`src/rtl/multicycle_sequencer.sv`:
```
// Multicycle FETCH/DECODE/EXEC/MEM/WB phase sequencer for the MIPS core.
// Optional performance counters are built when MULTICYCLE_SEQUENCER_PERF_CNT_EN is defined.
module multicycle_sequencer #(
    parameter int CNT_W = 32
) (
    input  logic             clk,
    input  logic             rst,
    input  logic [3:0]       exec_cmd,
    input  logic             mem_r_en,
    input  logic             mem_w_en,
    input  logic             wb_en,
    input  logic             is_imm,
    input  logic [1:0]       branch_type,
    input  logic             val1_zero,
    input  logic             vals_eq,
    input  logic             mem_ready,
    output logic [2:0]       state,
    output logic             ir_we,
    output logic             pc_we,
    output logic             pc_src,
    output logic [3:0]       alu_cmd,
    output logic             alu_b_imm,
    output logic             alu_out_we,
    output logic             mem_req,
    output logic             mem_we,
    output logic             rf_we,
    output logic             wb_sel_mem,
    output logic             instr_done,
    output logic [CNT_W-1:0] retired_cnt,
    output logic [CNT_W-1:0] stall_cnt
);

    typedef enum logic [2:0] {
        FETCH  = 3'd0,
        DECODE = 3'd1,
        EXEC   = 3'd2,
        MEM    = 3'd3,
        WB     = 3'd4
    } state_t;

    state_t     state_q, state_d;
    logic [3:0] cmd_q;
    logic       rd_q, wr_q, wb_q, imm_q;
    logic [1:0] bt_q;
    logic       taken;

    always_ff @(posedge clk) begin
        if (rst) begin
            state_q <= FETCH;
            cmd_q   <= 4'd0;
            rd_q    <= 1'b0;
            wr_q    <= 1'b0;
            wb_q    <= 1'b0;
            imm_q   <= 1'b0;
            bt_q    <= 2'd0;
        end else begin
            state_q <= state_d;
            if (state_q == DECODE) begin
                cmd_q <= exec_cmd;
                rd_q  <= mem_r_en;
                wr_q  <= mem_w_en;
                wb_q  <= wb_en;
                imm_q <= is_imm;
                bt_q  <= branch_type;
            end
        end
    end

    // Memory handshake: mem_req stays high until the cycle mem_ready=1, which completes it.
    always_comb begin
        state_d    = state_q;
        ir_we      = 1'b0;
        pc_we      = 1'b0;
        pc_src     = 1'b0;
        alu_out_we = 1'b0;
        mem_req    = 1'b0;
        mem_we     = 1'b0;
        rf_we      = 1'b0;
        wb_sel_mem = 1'b0;
        instr_done = 1'b0;
        taken      = (bt_q == 2'b01 && val1_zero) || (bt_q == 2'b10 && !vals_eq) ||
                     (bt_q == 2'b11);
        case (state_q)
            FETCH: begin
                mem_req = 1'b1;
                if (mem_ready) begin
                    ir_we   = 1'b1;
                    pc_we   = 1'b1;
                    state_d = DECODE;
                end
            end
            DECODE: state_d = EXEC;
            EXEC: begin
                alu_out_we = 1'b1;
                if (taken) begin
                    pc_we  = 1'b1;
                    pc_src = 1'b1;
                end
                if (rd_q || wr_q) begin
                    state_d = MEM;
                end else if (wb_q) begin
                    state_d = WB;
                end else begin
                    state_d    = FETCH;
                    instr_done = 1'b1;
                end
            end
            MEM: begin
                // A request flagged as both load and store is performed as a load.
                mem_req = 1'b1;
                mem_we  = wr_q & ~rd_q;
                if (mem_ready) begin
                    if (rd_q) begin
                        state_d = WB;
                    end else begin
                        state_d    = FETCH;
                        instr_done = 1'b1;
                    end
                end
            end
            WB: begin
                rf_we      = 1'b1;
                wb_sel_mem = rd_q;
                instr_done = 1'b1;
                state_d    = FETCH;
            end
            default: state_d = FETCH;
        endcase
        if (rst) begin
            state_d    = FETCH;
            ir_we      = 1'b0;
            pc_we      = 1'b0;
            pc_src     = 1'b0;
            alu_out_we = 1'b0;
            mem_req    = 1'b0;
            mem_we     = 1'b0;
            rf_we      = 1'b0;
            wb_sel_mem = 1'b0;
            instr_done = 1'b0;
        end
    end

    assign state     = rst ? 3'd0 : state_q;
    assign alu_cmd   = rst ? 4'd0 : cmd_q;
    assign alu_b_imm = rst ? 1'b0 : imm_q;

`ifdef MULTICYCLE_SEQUENCER_PERF_CNT_EN
    logic [CNT_W-1:0] ret_q, stall_q;
    localparam logic [CNT_W-1:0] ONE = {{(CNT_W-1){1'b0}}, 1'b1};

    always_ff @(posedge clk) begin
        if (rst) begin
            ret_q   <= '0;
            stall_q <= '0;
        end else begin
            if (instr_done) ret_q <= ret_q + ONE;
            if (mem_req && !mem_ready) stall_q <= stall_q + ONE;
        end
    end

    assign retired_cnt = rst ? '0 : ret_q;
    assign stall_cnt   = rst ? '0 : stall_q;
`else
    assign retired_cnt = '0;
    assign stall_cnt   = '0;
`endif

endmodule

```
`config.mk`:
```
export PLATFORM = asap7
export DESIGN_NAME = multicycle_sequencer
export DESIGN_NICKNAME = d
export VERILOG_FILES = /design/src/rtl/multicycle_sequencer.sv
export SDC_FILE = /design/constraint.sdc
export NUM_CORES = 1
export LEC_CHECK = 0
export ABC_AREA = 1
export ABC_CLOCK_PERIOD_IN_PS = 480
export BUFFER_PORTS_ARGS = -buffer_cell BUFx2_ASAP7_75t_R
export CAP_MARGIN = 20
export CORE_MARGIN = 0.75
export CORE_UTILIZATION = 40
export CORNER = TC
export CTS_BUF_LIST = BUFx4_ASAP7_75t_R
export DETAILED_ROUTE_END_ITERATION = 8
export PLACE_DENSITY = 0.77
export SLEW_MARGIN = 40
export SYNTH_ARGS = -nofsm -noshare
export SYNTH_HDL_FRONTEND = slang
export SYNTH_SLANG_ARGS = --single-unit
export TNS_END_PERCENT = 5
```
`constraint.sdc`:
```
# times in ps, capacitances in fF
create_clock -name clk -period 480 [get_ports clk]
set_input_delay 72 -clock clk [delete_from_list [all_inputs] [get_ports clk]]
set_output_delay 72 -clock clk [all_outputs]
set_load 2 [all_outputs]
```
==> results of run 1 <==
-- cells by family (layout without fill, tap and decap cells) --
logic type / after synthesis / in the layout / share of synthesized area, %
AND/OR/NAND/NOR: 41 / 41 / 22.1
flip-flops: 13 / 13 / 21.5
AO/OA/AOI/OAI: 29 / 29 / 17.8
other: 1 / 64 / 0.249
buffers and inverters: 94 / 58 / 38.3
-- worst max-delay path: stages --
cell,delay (ps)
BUFx2,45
INVx1,70
NAND2x1,47
NOR2x1,19
BUFx2,24
-- Yosys cell counts --
| library cell | count |
|---|---|
| TIELOx1 | 1 |
| AND4x2 | 1 |
| NOR3x1 | 1 |
| INVx2 | 2 |
| BUFx5 | 1 |
| INVx5 | 2 |
| NAND2x1 | 7 |
| NAND3x1 | 1 |
| BUFx2 | 65 |
| DFFHQNx1 | 13 |
| OAI21x1 | 8 |
| NAND2x2 | 1 |
| BUFx3 | 2 |
| NOR2x2 | 1 |
| AOI21x1 | 9 |
| AND3x1 | 3 |
| AO21x1 | 5 |
| INVx1 | 19 |
| NOR2x1 | 22 |
| BUFx6f | 2 |
| BUFx12f | 1 |
| OA21x2 | 7 |
| AND2x2 | 3 |
| AND4x1 | 1 |
-- layer usage --
layer / vias to the layer above / routed length, um / GRT usage (%)
M6: 0 / 0 / 0
M5: 0 / 41 / 5.27
M7: - / 0 / 0
M2: 473 / 87 / 8.19
M3: 101 / 105 / 8.76
M4: 58 / 31 / 2.81
M1: 466 / - / -
-- through the flow --
stage	setup WS, ps	std cells	total power [W]	instance area (um2)
6_report	126	253	0.0000950	18.8
3_3_place_gp	130	249	0.0000707	18.4
3_5_place_dp	125	249	0.0000709	18.4
4_1_cts	125	253	0.0000954	18.8
5_1_grt	111	253	0.0000988	18.8
2_1_floorplan	230	241	0.0000767	20.4
-- area by class of cell --
class / instances / area, um2
multi-input combinational: 70 / 7.03
clock buffer: 4 / 0.408
tie: 64 / 2.80
tap: 48 / 1.40
timing repair buffer: 31 / 2.26
fill: 274 / 23.9
inverter: 23 / 1.15
sequential: 13 / 3.79
-- power groups by stage --
stage / combinational (W) / sequential (W) / clock (W)
3_5_place_dp: 0.0000308 / 0.0000400 / 0
4_1_cts: 0.0000309 / 0.0000389 / 0.0000256
3_3_place_gp: 0.0000307 / 0.0000400 / 0
6_report: 0.0000310 / 0.0000388 / 0.0000251
5_1_grt: 0.0000331 / 0.0000390 / 0.0000267
2_1_floorplan: 0.0000381 / 0.0000387 / 0
-- path summary, 6_finish.rpt --
path,start,endpoint,slack (ps),cells past startpoint
worst max-delay path,rst,pc_src,126,5
worst min-delay path,wb_en,wb_q$_SDFFE_PP0P_,42,3
worst max register to register,state_q[0]$_SDFFE_PP0P_,cmd_q[0]$_SDFFE_PP0P_,254,5
worst min register to register,cmd_q[3]$_SDFFE_PP0P_,cmd_q[3]$_SDFFE_PP0P_,71,2
-- sequential cells by signal (all words and copies together), names as in the netlist --
register	flops
state_q	3
bt_q	2
imm_q	1
cmd_q	4
rd_q	1
wr_q	1
wb_q	1
==> key figures, run 1 <==
Outcome
  – Status: finished clean

Pwr
  – Flop pwr share: 40.9%
  – P_sw: 0.0000332 W
  – Leak: 13.3 nW
  – Gate power share: 32.7%
  – Clk network pwr share: 26.4%
  – Power Density: 5040 nW/um2
  – IR drop worst, VDD: 0.823 mV
  – Pint: 0.0000618 W
  – Switching share of total power: 35.0%

Floorplan
  – Die X: 8.13 um
  – Initial Util: 41.2%
  – Die Span Y: 8.13 um
  – Full die area: 66.1 um2
  – I/O pin total: 96
  – Row cnt: 24
  – Core Region: 42.7 um2

Cells and area
  – Fraction of layout cells with a size suffix above 1: 25.4%
  – Area growth, synth to finish: 7.04%
  – Most common cell after layout, fill and taps aside: TIELOx1
  – # diodes: 0
  – Core Util, Final: 44.1%
  – Most frequent cells in the layout: TIELOx1 (64), BUFx2 (31), NOR2x1 (22), INVx1 (19), DFFHQNx1 (13)
  – Layout Nets: 221

Clock tree
  – Root Buffer: BUFx4
  – Worst-skew pair later-pin latency: 48 ps
  – Post_cts resized: 0
  – Post-CTS Setup Inserts: 0
  – CTS Hold Bufs: 0
  – CTS buffer count: 3
  – Clock-pin slew on the worst setup and hold paths: 17 ps
  – Clock Path Buffers: 2
  – H-tree Lvls: 1
  – Sink Count: 13
  – CTS tree: built

Synth
  – Cell accounting for the most synthesized area: BUFx2
  – Synthesized area per cell: 0.0989 um2
  – Synth area leaders: BUFx2 (27%), DFFHQNx1 (22%), NOR2x1 (11%)
  – Synth cell types: 24
  – Mapped cell area: 17.6 um2
  – Post-synthesis sequential area ratio: 21.5%
  – Mapped Cells: 178
  – Ys Warns: 1
  – Yosys reg bits: 13
  – Post-synth top area share: 26.9%

Critical path
  – Critical Setup Path Class: in -> out
  – Crit start category: input pin
  – Worst Setup End Kind: primary output
  – Worst Path Required: 408 ps
  – Critical Path AT: 282 ps
  – Crit path max fanout: 17

Place
  – Final Wtd Congestion: 0.485
  – DP HPWL: 235 um
  – PortBufs: 31

Route
  – Total wire length: 265 um
  – DRT Pass-1 Iters: 2
  – Vias per cell: 4.34
  – Antenna viol nets, final: 0
  – Routed len/inst: 1.05 um
  – DRT iter0 DRCs: 31
  – DRC violations left: 0
  – Total number of vias: 1098

Global routing
  – Global-route wire length before repair: 436 um
  – Total gr overflow: 0
  – Vias in the first global route: 1230
  – Pin count of the biggest net entering global routing: 18
  – Global-route usage over all layers: 5.00%

Timing
  – Min Clock Period, post-route: 354 ps
  – Slew at the pin closest to its max-slew limit: 117 ps
  – Final hold viol count: 0
  – Slew Limit Fails: 0
  – Min Hold Slack: 41.8 ps
  – Peak Freq: 2.83 GHz
  – Final Setup Violations: 0
  – Setup tns final: 0 ps
  – Unrepaired setup endpoints after global routing: no
  – Slew HR: 63.3%
  – Final period utilization: 73.7%
  – Clk_skew: 1.54 ps

Hold path
  – Hold Path Class: in -> reg

Job
  – Max cap viols: 0
Note: power is estimated with default switching activity, not from simulation.
==> inputs of run 2 (changes only) <==
- ABC_AREA: 1 -> 0
- ABC_CLOCK_PERIOD_IN_PS: 480 -> 322
- CORE_UTILIZATION: 40 -> 39
- PLACE_DENSITY: 0.77 -> 0.8
- clock period: 480 -> 322 ps (I/O delays scaled with it)
==> run 2 against run 1 <==
Critical path depth is 2 lower. Cell count is 7.9% lower. Global-route usage is 0.78 points higher. Power is 40% higher. Worst setup slack worse by 100 ps. Worst hold slack better by 2.8 ps. Flip-flop and latch count stayed put. Wire length is 14% higher. Final area is 7.1% lower. Register-to-register slack worse by 150 ps. Clock-buffer cell count is 1 lower. Core utilization is 0.47 points higher. Critical endpoint is now pc_we. Largest cell class unchanged. Largest power group unchanged. Highest routed layer unchanged.
==> key figures, run 2 <==
Outcome
  – Status: finished clean (unchanged)

Hold path
  – Hold Path Class: in -> reg (unchanged)
  – Hold Path Depth: 3 (unchanged)

Pwr
  – Flop pwr share: 43.1% (was 40.9%)
  – Leak: 12.6 nW (was 13.3 nW)
  – IR drop worst, VDD: 2.22 mV (was 0.823 mV)
  – Switching share of total power: 34.3% (was 35.0%)
  – P_sw: 0.0000456 W (was 0.0000332 W)
  – Gate power share: 31.3% (was 32.7%)
  – Clk network pwr share: 25.5% (was 26.4%)
  – Pint: 0.0000872 W (was 0.0000618 W)
  – Power Density: 7590 nW/um2 (was 5040 nW/um2)

Synth
  – Cell accounting for the most synthesized area: BUFx2 (unchanged)
  – Synth cell types: 23 (was 24)
  – Ys async rst share: 0% (unchanged)
  – Synth area leaders: BUFx2 (31%), DFFHQNx1 (24%), OA211x2 (9.6%) (was BUFx2 (27%), DFFHQNx1 (22%), NOR2x1 (11%))
  – Ys Warns: 1 (unchanged)
  – Mapped cell area: 15.8 um2 (was 17.6 um2)
  – Most used flip-flop cell after synthesis: DFFHQNx1 (unchanged)
  – Synth cell count leaders: BUFx2 (68), DFFHQNx1 (13), INVx1 (13), OA211x2 (13) (was BUFx2 (65), NOR2x1 (22), INVx1 (19), DFFHQNx1 (13), AOI21x1 (9))
  – Post-synth top area share: 31.3% (was 26.9%)
  – Count leader, synth: BUFx2 (unchanged)
  – Post-synthesis sequential area ratio: 23.9% (was 21.5%)
  – Yosys reg bits: 13 (unchanged)
  – Mapped Cells: 157 (was 178)
  – Synthesized area per cell: 0.101 um2 (was 0.0989 um2)

Clock tree
  – Post_cts resized: 0 (unchanged)
  – Worst-skew pair later-pin latency: 49 ps (was 48 ps)
  – Clock Path Buffers: 2 (unchanged)
  – CTS Hold Bufs: 0 (unchanged)
  – Post-CTS Setup Inserts: 0 (unchanged)
  – Sink Count: 13 (unchanged)
  – CTS tree: built (unchanged)
  – CTS buffer count: 3 (unchanged)
  – H-tree Lvls: 1 (unchanged)
  – Root Buffer: BUFx4 (unchanged)
  – Clock-pin slew on the worst setup and hold paths: 19 ps (was 17 ps)

Cells and area
  – Layout Nets: 203 (was 221)
  – Final Cell Area: 17.5 um2 (was 18.8 um2)
  – Area growth, synth to finish: 10.4% (was 7.04%)
  – # diodes: 0 (unchanged)
  – Biggest regs: cmd_q (4), state_q (3), bt_q (2) (unchanged)
  – Fraction of layout cells with a size suffix above 1: 33.2% (was 25.4%)
  – Core Util, Final: 44.6% (was 44.1%)
  – Most common cell after layout, fill and taps aside: TIELOx1 (unchanged)
  – Largest Register: cmd_q (unchanged)
  – Most frequent cells in the layout: TIELOx1 (64), BUFx2 (31), INVx1 (13), OA211x2 (13), DFFHQNx1 (13) (was TIELOx1 (64), BUFx2 (31), NOR2x1 (22), INVx1 (19), DFFHQNx1 (13))
  – Max FFs per register: 4 (unchanged)

Floorplan
  – Core Region: 39.2 um2 (was 42.7 um2)
  – Die X: 7.87 um (was 8.13 um)
  – Die Span Y: 7.87 um (was 8.13 um)
  – Row cnt: 23 (was 24)
  – Full die area: 62.0 um2 (was 66.1 um2)
  – Initial Util: 40.4% (was 41.2%)
  – I/O pin total: 96 (unchanged)

Timing
  – Setup tns final: 0 ps (unchanged)
  – Final Setup Violations: 0 (unchanged)
  – Slew Limit Fails: 0 (unchanged)
  – Final period utilization: 92.5%
  – Peak Freq: 3.36 GHz
  – Final Worst Setup Slack: 24.1 ps (was 126 ps)
  – Unrepaired setup endpoints after global routing: no (unchanged)
  – Min Clock Period, post-route: 298 ps
  – Slew HR: 74.8% (was 63.3%)
  – Clk_skew: 2.15 ps (was 1.54 ps)
  – Final hold viol count: 0 (unchanged)
  – Slew at the pin closest to its max-slew limit: 80.7 ps (was 117 ps)

Route
  – Vias per cell: 5.11 (was 4.34)
  – Antenna viol nets, final: 0 (unchanged)
  – Total number of vias: 1190 (was 1098)
  – Total wire length: 302 um (was 265 um)
  – WL M2: 111 um (was 87 um)
  – Routed wl M4: 42 um (was 31 um)
  – Routed len/inst: 1.30 um (was 1.05 um)
  – M3 routed WL: 108 um (was 105 um)
  – DRC violations left: 0 (unchanged)
  – DRT Pass-1 Iters: 4 (was 2)
  – DRT iter0 DRCs: 25 (was 31)

Place
  – Final Wtd Congestion: 0.481 (was 0.485)
  – PortBufs: 31 (unchanged)
  – Dpl cell area: 17.1 um2 (was 18.4 um2)
  – Setup WS pre-CTS: 79.2 ps (was 125 ps)
  – DP HPWL: 245 um (was 235 um)

Global routing
  – Vias in the first global route: 1198 (was 1230)
  – Global-route wire length before repair: 458 um (was 436 um)
  – Pin count of the biggest net entering global routing: 21 (was 18)
  – Global-route usage over all layers: 5.78% (was 5.00%)
  – Total gr overflow: 0 (unchanged)

Job
  – Max cap viols: 0 (unchanged)

Critical path
  – Worst Path Required: 274 ps (was 408 ps)
  – Worst Setup End Kind: primary output (unchanged)
  – Critical Setup Path Class: reg -> out (was in -> out)
  – Reg2Reg Depth: 3 (was 5)
  – Reg2reg setup slack: 103 ps (was 254 ps)
  – Critical Path AT: 250 ps (was 282 ps)
  – Crit start category: register (was input pin)
  – Crit path max fanout: 12 (was 17)
## run 2: cell types whose count changed after synthesis, moves of 3 or more
cell	previous run	this run
NOR2x1	22	8
OAI21x1	8	0
AO21x1	5	1
OR4x1	0	8
AND3x1	3	7
AND4x1	1	4
OA211x2	0	13
AOI21x1	9	1
INVx1	19	13
NAND2x1	7	1
OA21x2	7	3
BUFx2	65	68
## run 2: critical path, cell delays in order (launching register included)
cell and delay [ps]:
DFFHQNx1 83, OA211x2 59, OA211x2 36, BUFx2 22
## run 2: power groups by stage
stage | Clock [W] | Sequential [W] | Combinational, W
floorplan | 0 | 0.0000587 | 0.0000470
global placement | 0 | 0.0000590 | 0.0000410
detailed placement | 0 | 0.0000591 | 0.0000411
CTS | 0.0000344 | 0.0000573 | 0.0000412
global route | 0.0000355 | 0.0000576 | 0.0000440
finish | 0.0000339 | 0.0000573 | 0.0000416
## run 2: layout make-up
cell class,count,area [um2]
clock buffers,3,0.306
multi-input cells,57,5.95
fillers,259,21.7
clock inverters,1,0.0583
well taps,46,1.34
tie cells,64,2.80
flip-flops and latches,13,3.79
inverters,15,0.729
repair buffers,34,2.52
## run 2: path summary, 6_finish.rpt
kind | end | from
setup / recovery | pc_we | state_q[2]$_SDFFE_PP0P_
hold / removal | state_q[2]$_SDFFE_PP0P_ | mem_ready
setup reg to reg | wb_q$_SDFFE_PP0P_ | state_q[2]$_SDFFE_PP0P_
hold reg to reg | bt_q[1]$_SDFFE_PP0P_ | bt_q[1]$_SDFFE_PP0P_
## run 2: logic make-up (layout without fill, tap and decap cells)
group,after synthesis,after routing,synth area share [%]
buffers and inverters,86,53,38.3
DFF,13,13,23.9
AOI/OAI and AO/OA,21,21,16.0
other,1,64,0.276
and+or+nand+nor,36,36,21.5
## run 2: layer usage
metal | part of all wire (%) | global-route usage (%) | up-vias
M7 | 0 | 0 | -
M1 | - | - | 457
M4 | 14 | 3.64 | 48
M2 | 37 | 11.4 | 562
M3 | 36 | 9.75 | 123
M5 | 13 | 4.14 | 0
M6 | 0 | 0 | 0
## run 2: stage by stage
stage	hold slack [ps]	power (W)	cells
final	44.7	0.000133	233
after global routing	44.7	0.000137	233
after CTS	43.7	0.000133	233
after detailed placement	60.8	0.000100	229
after global placement	60.4	0.000100	229
after floorplan	58.4	0.000106	220
==> inputs of run 3 (changes only) <==
- REMOVE_ABC_BUFFERS: not set -> 1
==> run 3 against run 2 <==
Via count fell by 2.1%. Power rose by 2.9%. Wire length rose by 2.3%. Clock-buffer cell count rose by 1. Combinational power barely moved. Clock power rose by 12%. Critical endpoint is now instr_done.
==> key figures, run 3 (same netlist as run 2, synthesis figures left out) <==
Critical path
  – Crit start category: register (unchanged)
  – Worst Setup End Kind: primary output (unchanged)
  – RR Endpoint: wr_q$_SDFFE_PP0P_ (was wb_q$_SDFFE_PP0P_)
  – Critical Path AT: 253 ps (was 250 ps)
  – Slowest CP cell: DFFHQNx1 (unchanged)
  – Reg2Reg Depth: 3 (unchanged)
  – Top delay family on crit path: flip-flops (was compound AO/OA/AOI/OAI gates)
  – CP bufs+invs: 1 (unchanged)
  – Cell count along the critical path: 4 (was 3)
  – Critical Setup Path Class: reg -> out (unchanged)
  – Slowest stage delay, CP: 86 ps (was 83 ps)
  – Worst Path Required: 274 ps (about the same)
  – CP Launch Point: state_q[2]$_SDFFE_PP0P_ (unchanged)
  – Worst reg2reg path startpoint: state_q[2]$_SDFFE_PP0P_ (unchanged)
  – Crit path cell chain: NOR2x1, AND3x1, AO221x2, BUFx2 (was OA211x2, OA211x2, BUFx2)
  – Crit path max fanout: 12 (unchanged)
  – Reg2reg setup slack: 98 ps (was 103 ps)

Clock tree
  – CTS buffer count: 3 (unchanged)
  – Root Buffer: BUFx4 (unchanged)
  – Post-CTS Setup Inserts: 0 (unchanged)
  – Worst-skew pair later-pin latency: 49 ps (about the same)
  – Sink Count: 13 (unchanged)
  – Clock-pin slew on the worst setup and hold paths: 18 ps (was 19 ps)
  – H-tree Lvls: 1 (unchanged)
  – CTS tree: built (unchanged)
  – CTS Hold Bufs: 0 (unchanged)
  – Clock Path Buffers: 2 (unchanged)
  – Post_cts resized: 0 (unchanged)

Timing
  – Min Clock Period, post-route: 301 ps (was 298 ps)
  – Clk_skew: 1.67 ps (was 2.15 ps)
  – Min Hold Slack: 32.1 ps (was 44.7 ps)
  – Final period utilization: 93.6% (was 92.5%)
  – Final Worst Setup Slack: 20.6 ps (was 24.1 ps)
  – Unrepaired setup endpoints after global routing: no (unchanged)
  – Setup tns final: 0 ps (unchanged)
  – Slew HR: 73.9% (was 74.8%)
  – Final hold viol count: 0 (unchanged)
  – Final Setup Violations: 0 (unchanged)
  – Slew Limit Fails: 0 (unchanged)
  – Slew at the pin closest to its max-slew limit: 83.5 ps (was 80.7 ps)
  – Peak Freq: 3.32 GHz (was 3.36 GHz)

Place
  – Dpl cells: 228 (was 229)
  – DP HPWL: 251 um (was 245 um)
  – Final Wtd Congestion: 0.483 (was 0.481)
  – Setup WS pre-CTS: 58.9 ps (was 79.2 ps)
  – PortBufs: 31 (unchanged)
  – Dpl cell area: 17.0 um2 (was 17.1 um2)

Cells and area
  – Area growth, synth to finish: 10.1% (was 10.4%)
  – # diodes: 0 (unchanged)
  – Most common cell after layout, fill and taps aside: TIELOx1 (unchanged)
  – Max FFs per register: 4 (unchanged)
  – Fraction of layout cells with a size suffix above 1: 32.8% (was 33.2%)
  – Biggest regs: cmd_q (4), state_q (3), bt_q (2) (unchanged)
  – Largest Register: cmd_q (unchanged)
  – Final Cell Area: 17.5 um2 (about the same)
  – Layout Nets: 202 (was 203)
  – Fin cells: 232 (was 233)
  – Most frequent cells in the layout: TIELOx1 (64), BUFx2 (31), INVx1 (13), OA211x2 (13), DFFHQNx1 (13) (unchanged)

Route
  – DRT iter0 DRCs: 63 (was 25)
  – DRT Pass-1 Iters: 3 (was 4)
  – DRC violations left: 0 (unchanged)
  – Vias per cell: 5.02 (was 5.11)
  – Routed len/inst: 1.33 um (was 1.30 um)
  – Antenna viol nets, final: 0 (unchanged)
  – Total wire length: 309 um (was 302 um)
  – Total number of vias: 1165 (was 1190)

Floorplan
  – Die X: 7.87 um (unchanged)
  – Row cnt: 23 (unchanged)
  – Die Span Y: 7.87 um (unchanged)
  – I/O pin total: 96 (unchanged)
  – Initial Util: 40.4% (unchanged)
  – Full die area: 62.0 um2 (unchanged)
  – Core Region: 39.2 um2 (unchanged)

Job
  – Max cap viols: 0 (unchanged)

Hold path
  – Hold Path End: imm_q$_SDFFE_PP0P_ (was state_q[2]$_SDFFE_PP0P_)
  – Hold_sp: rst (was mem_ready)
  – Hold Path Class: in -> reg (unchanged)
  – Hold Path Depth: 2 (was 3)

Global routing
  – Vias in the first global route: 1204 (was 1198)
  – Total gr overflow: 0 (unchanged)
  – Grt M4 use: 3.71% (was 3.64%)
  – Global-route usage over all layers: 6.08% (was 5.78%)
  – Grt peak-use layer: M2 (unchanged)
  – M2 GRT Util: 11.0% (was 11.4%)
  – Pin count of the biggest net entering global routing: 21 (unchanged)
  – Global-route wire length before repair: 469 um (was 458 um)
  – M3 GRT Util: 10.0% (was 9.75%)

Pwr
  – Leak: 12.6 nW (about the same)
  – IR drop worst, VDD: 1.89 mV (was 2.22 mV)
  – Power Density: 7830 nW/um2 (was 7590 nW/um2)

Outcome
  – Status: finished clean (unchanged)
## run 3: cell count changes in the layout (fill, tap and decap cells not counted)
cell / delta
BUFx3: -1
BUFx4: +1
INVx2: -1
## run 3: power breakdown
group	total (W)	switching [W]	internal [W]
clock network	0.0000380	0.0000158	0.0000222
registers	0.0000573	0.00000341	0.0000539
logic	0.0000414	0.0000258	0.0000156
total	0.000137	0.0000450	0.0000917
## run 3: worst max path at each step
stage	endpoint	slack, ps
final	instr_done	21
after detailed placement	pc_we	59
after floorplan	instr_done	52
after global routing	instr_done	11
after global placement	pc_we	61
after CTS	instr_done	22
## run 3: final cells by class
cell class	instances	area (um2)
Inverter	15	0.729
Tap cell	46	1.34
Sequential cell	13	3.79
Clock buffer	4	0.408
Multi-Input combinational cell	57	5.95
Timing Repair Buffer	33	2.43
Fill cell	237	21.8
Tie cell	64	2.80
## run 3: per-layer routing
metal / wire length [um] / vias up
M4: 42 / 54
M1: - / 455
M5: 45 / 0
M6: 0 / 0
M2: 97 / 545
M3: 123 / 111
M7: 0 / -
## run 3: stage by stage
step           power (W)  utilization [%]
3_3_place_gp   0.0000996             43.4
5_1_grt         0.000142             44.5
3_5_place_dp   0.0000999             43.4
6_report        0.000137             44.5
4_1_cts         0.000136             44.5
2_1_floorplan  0.0000895                -
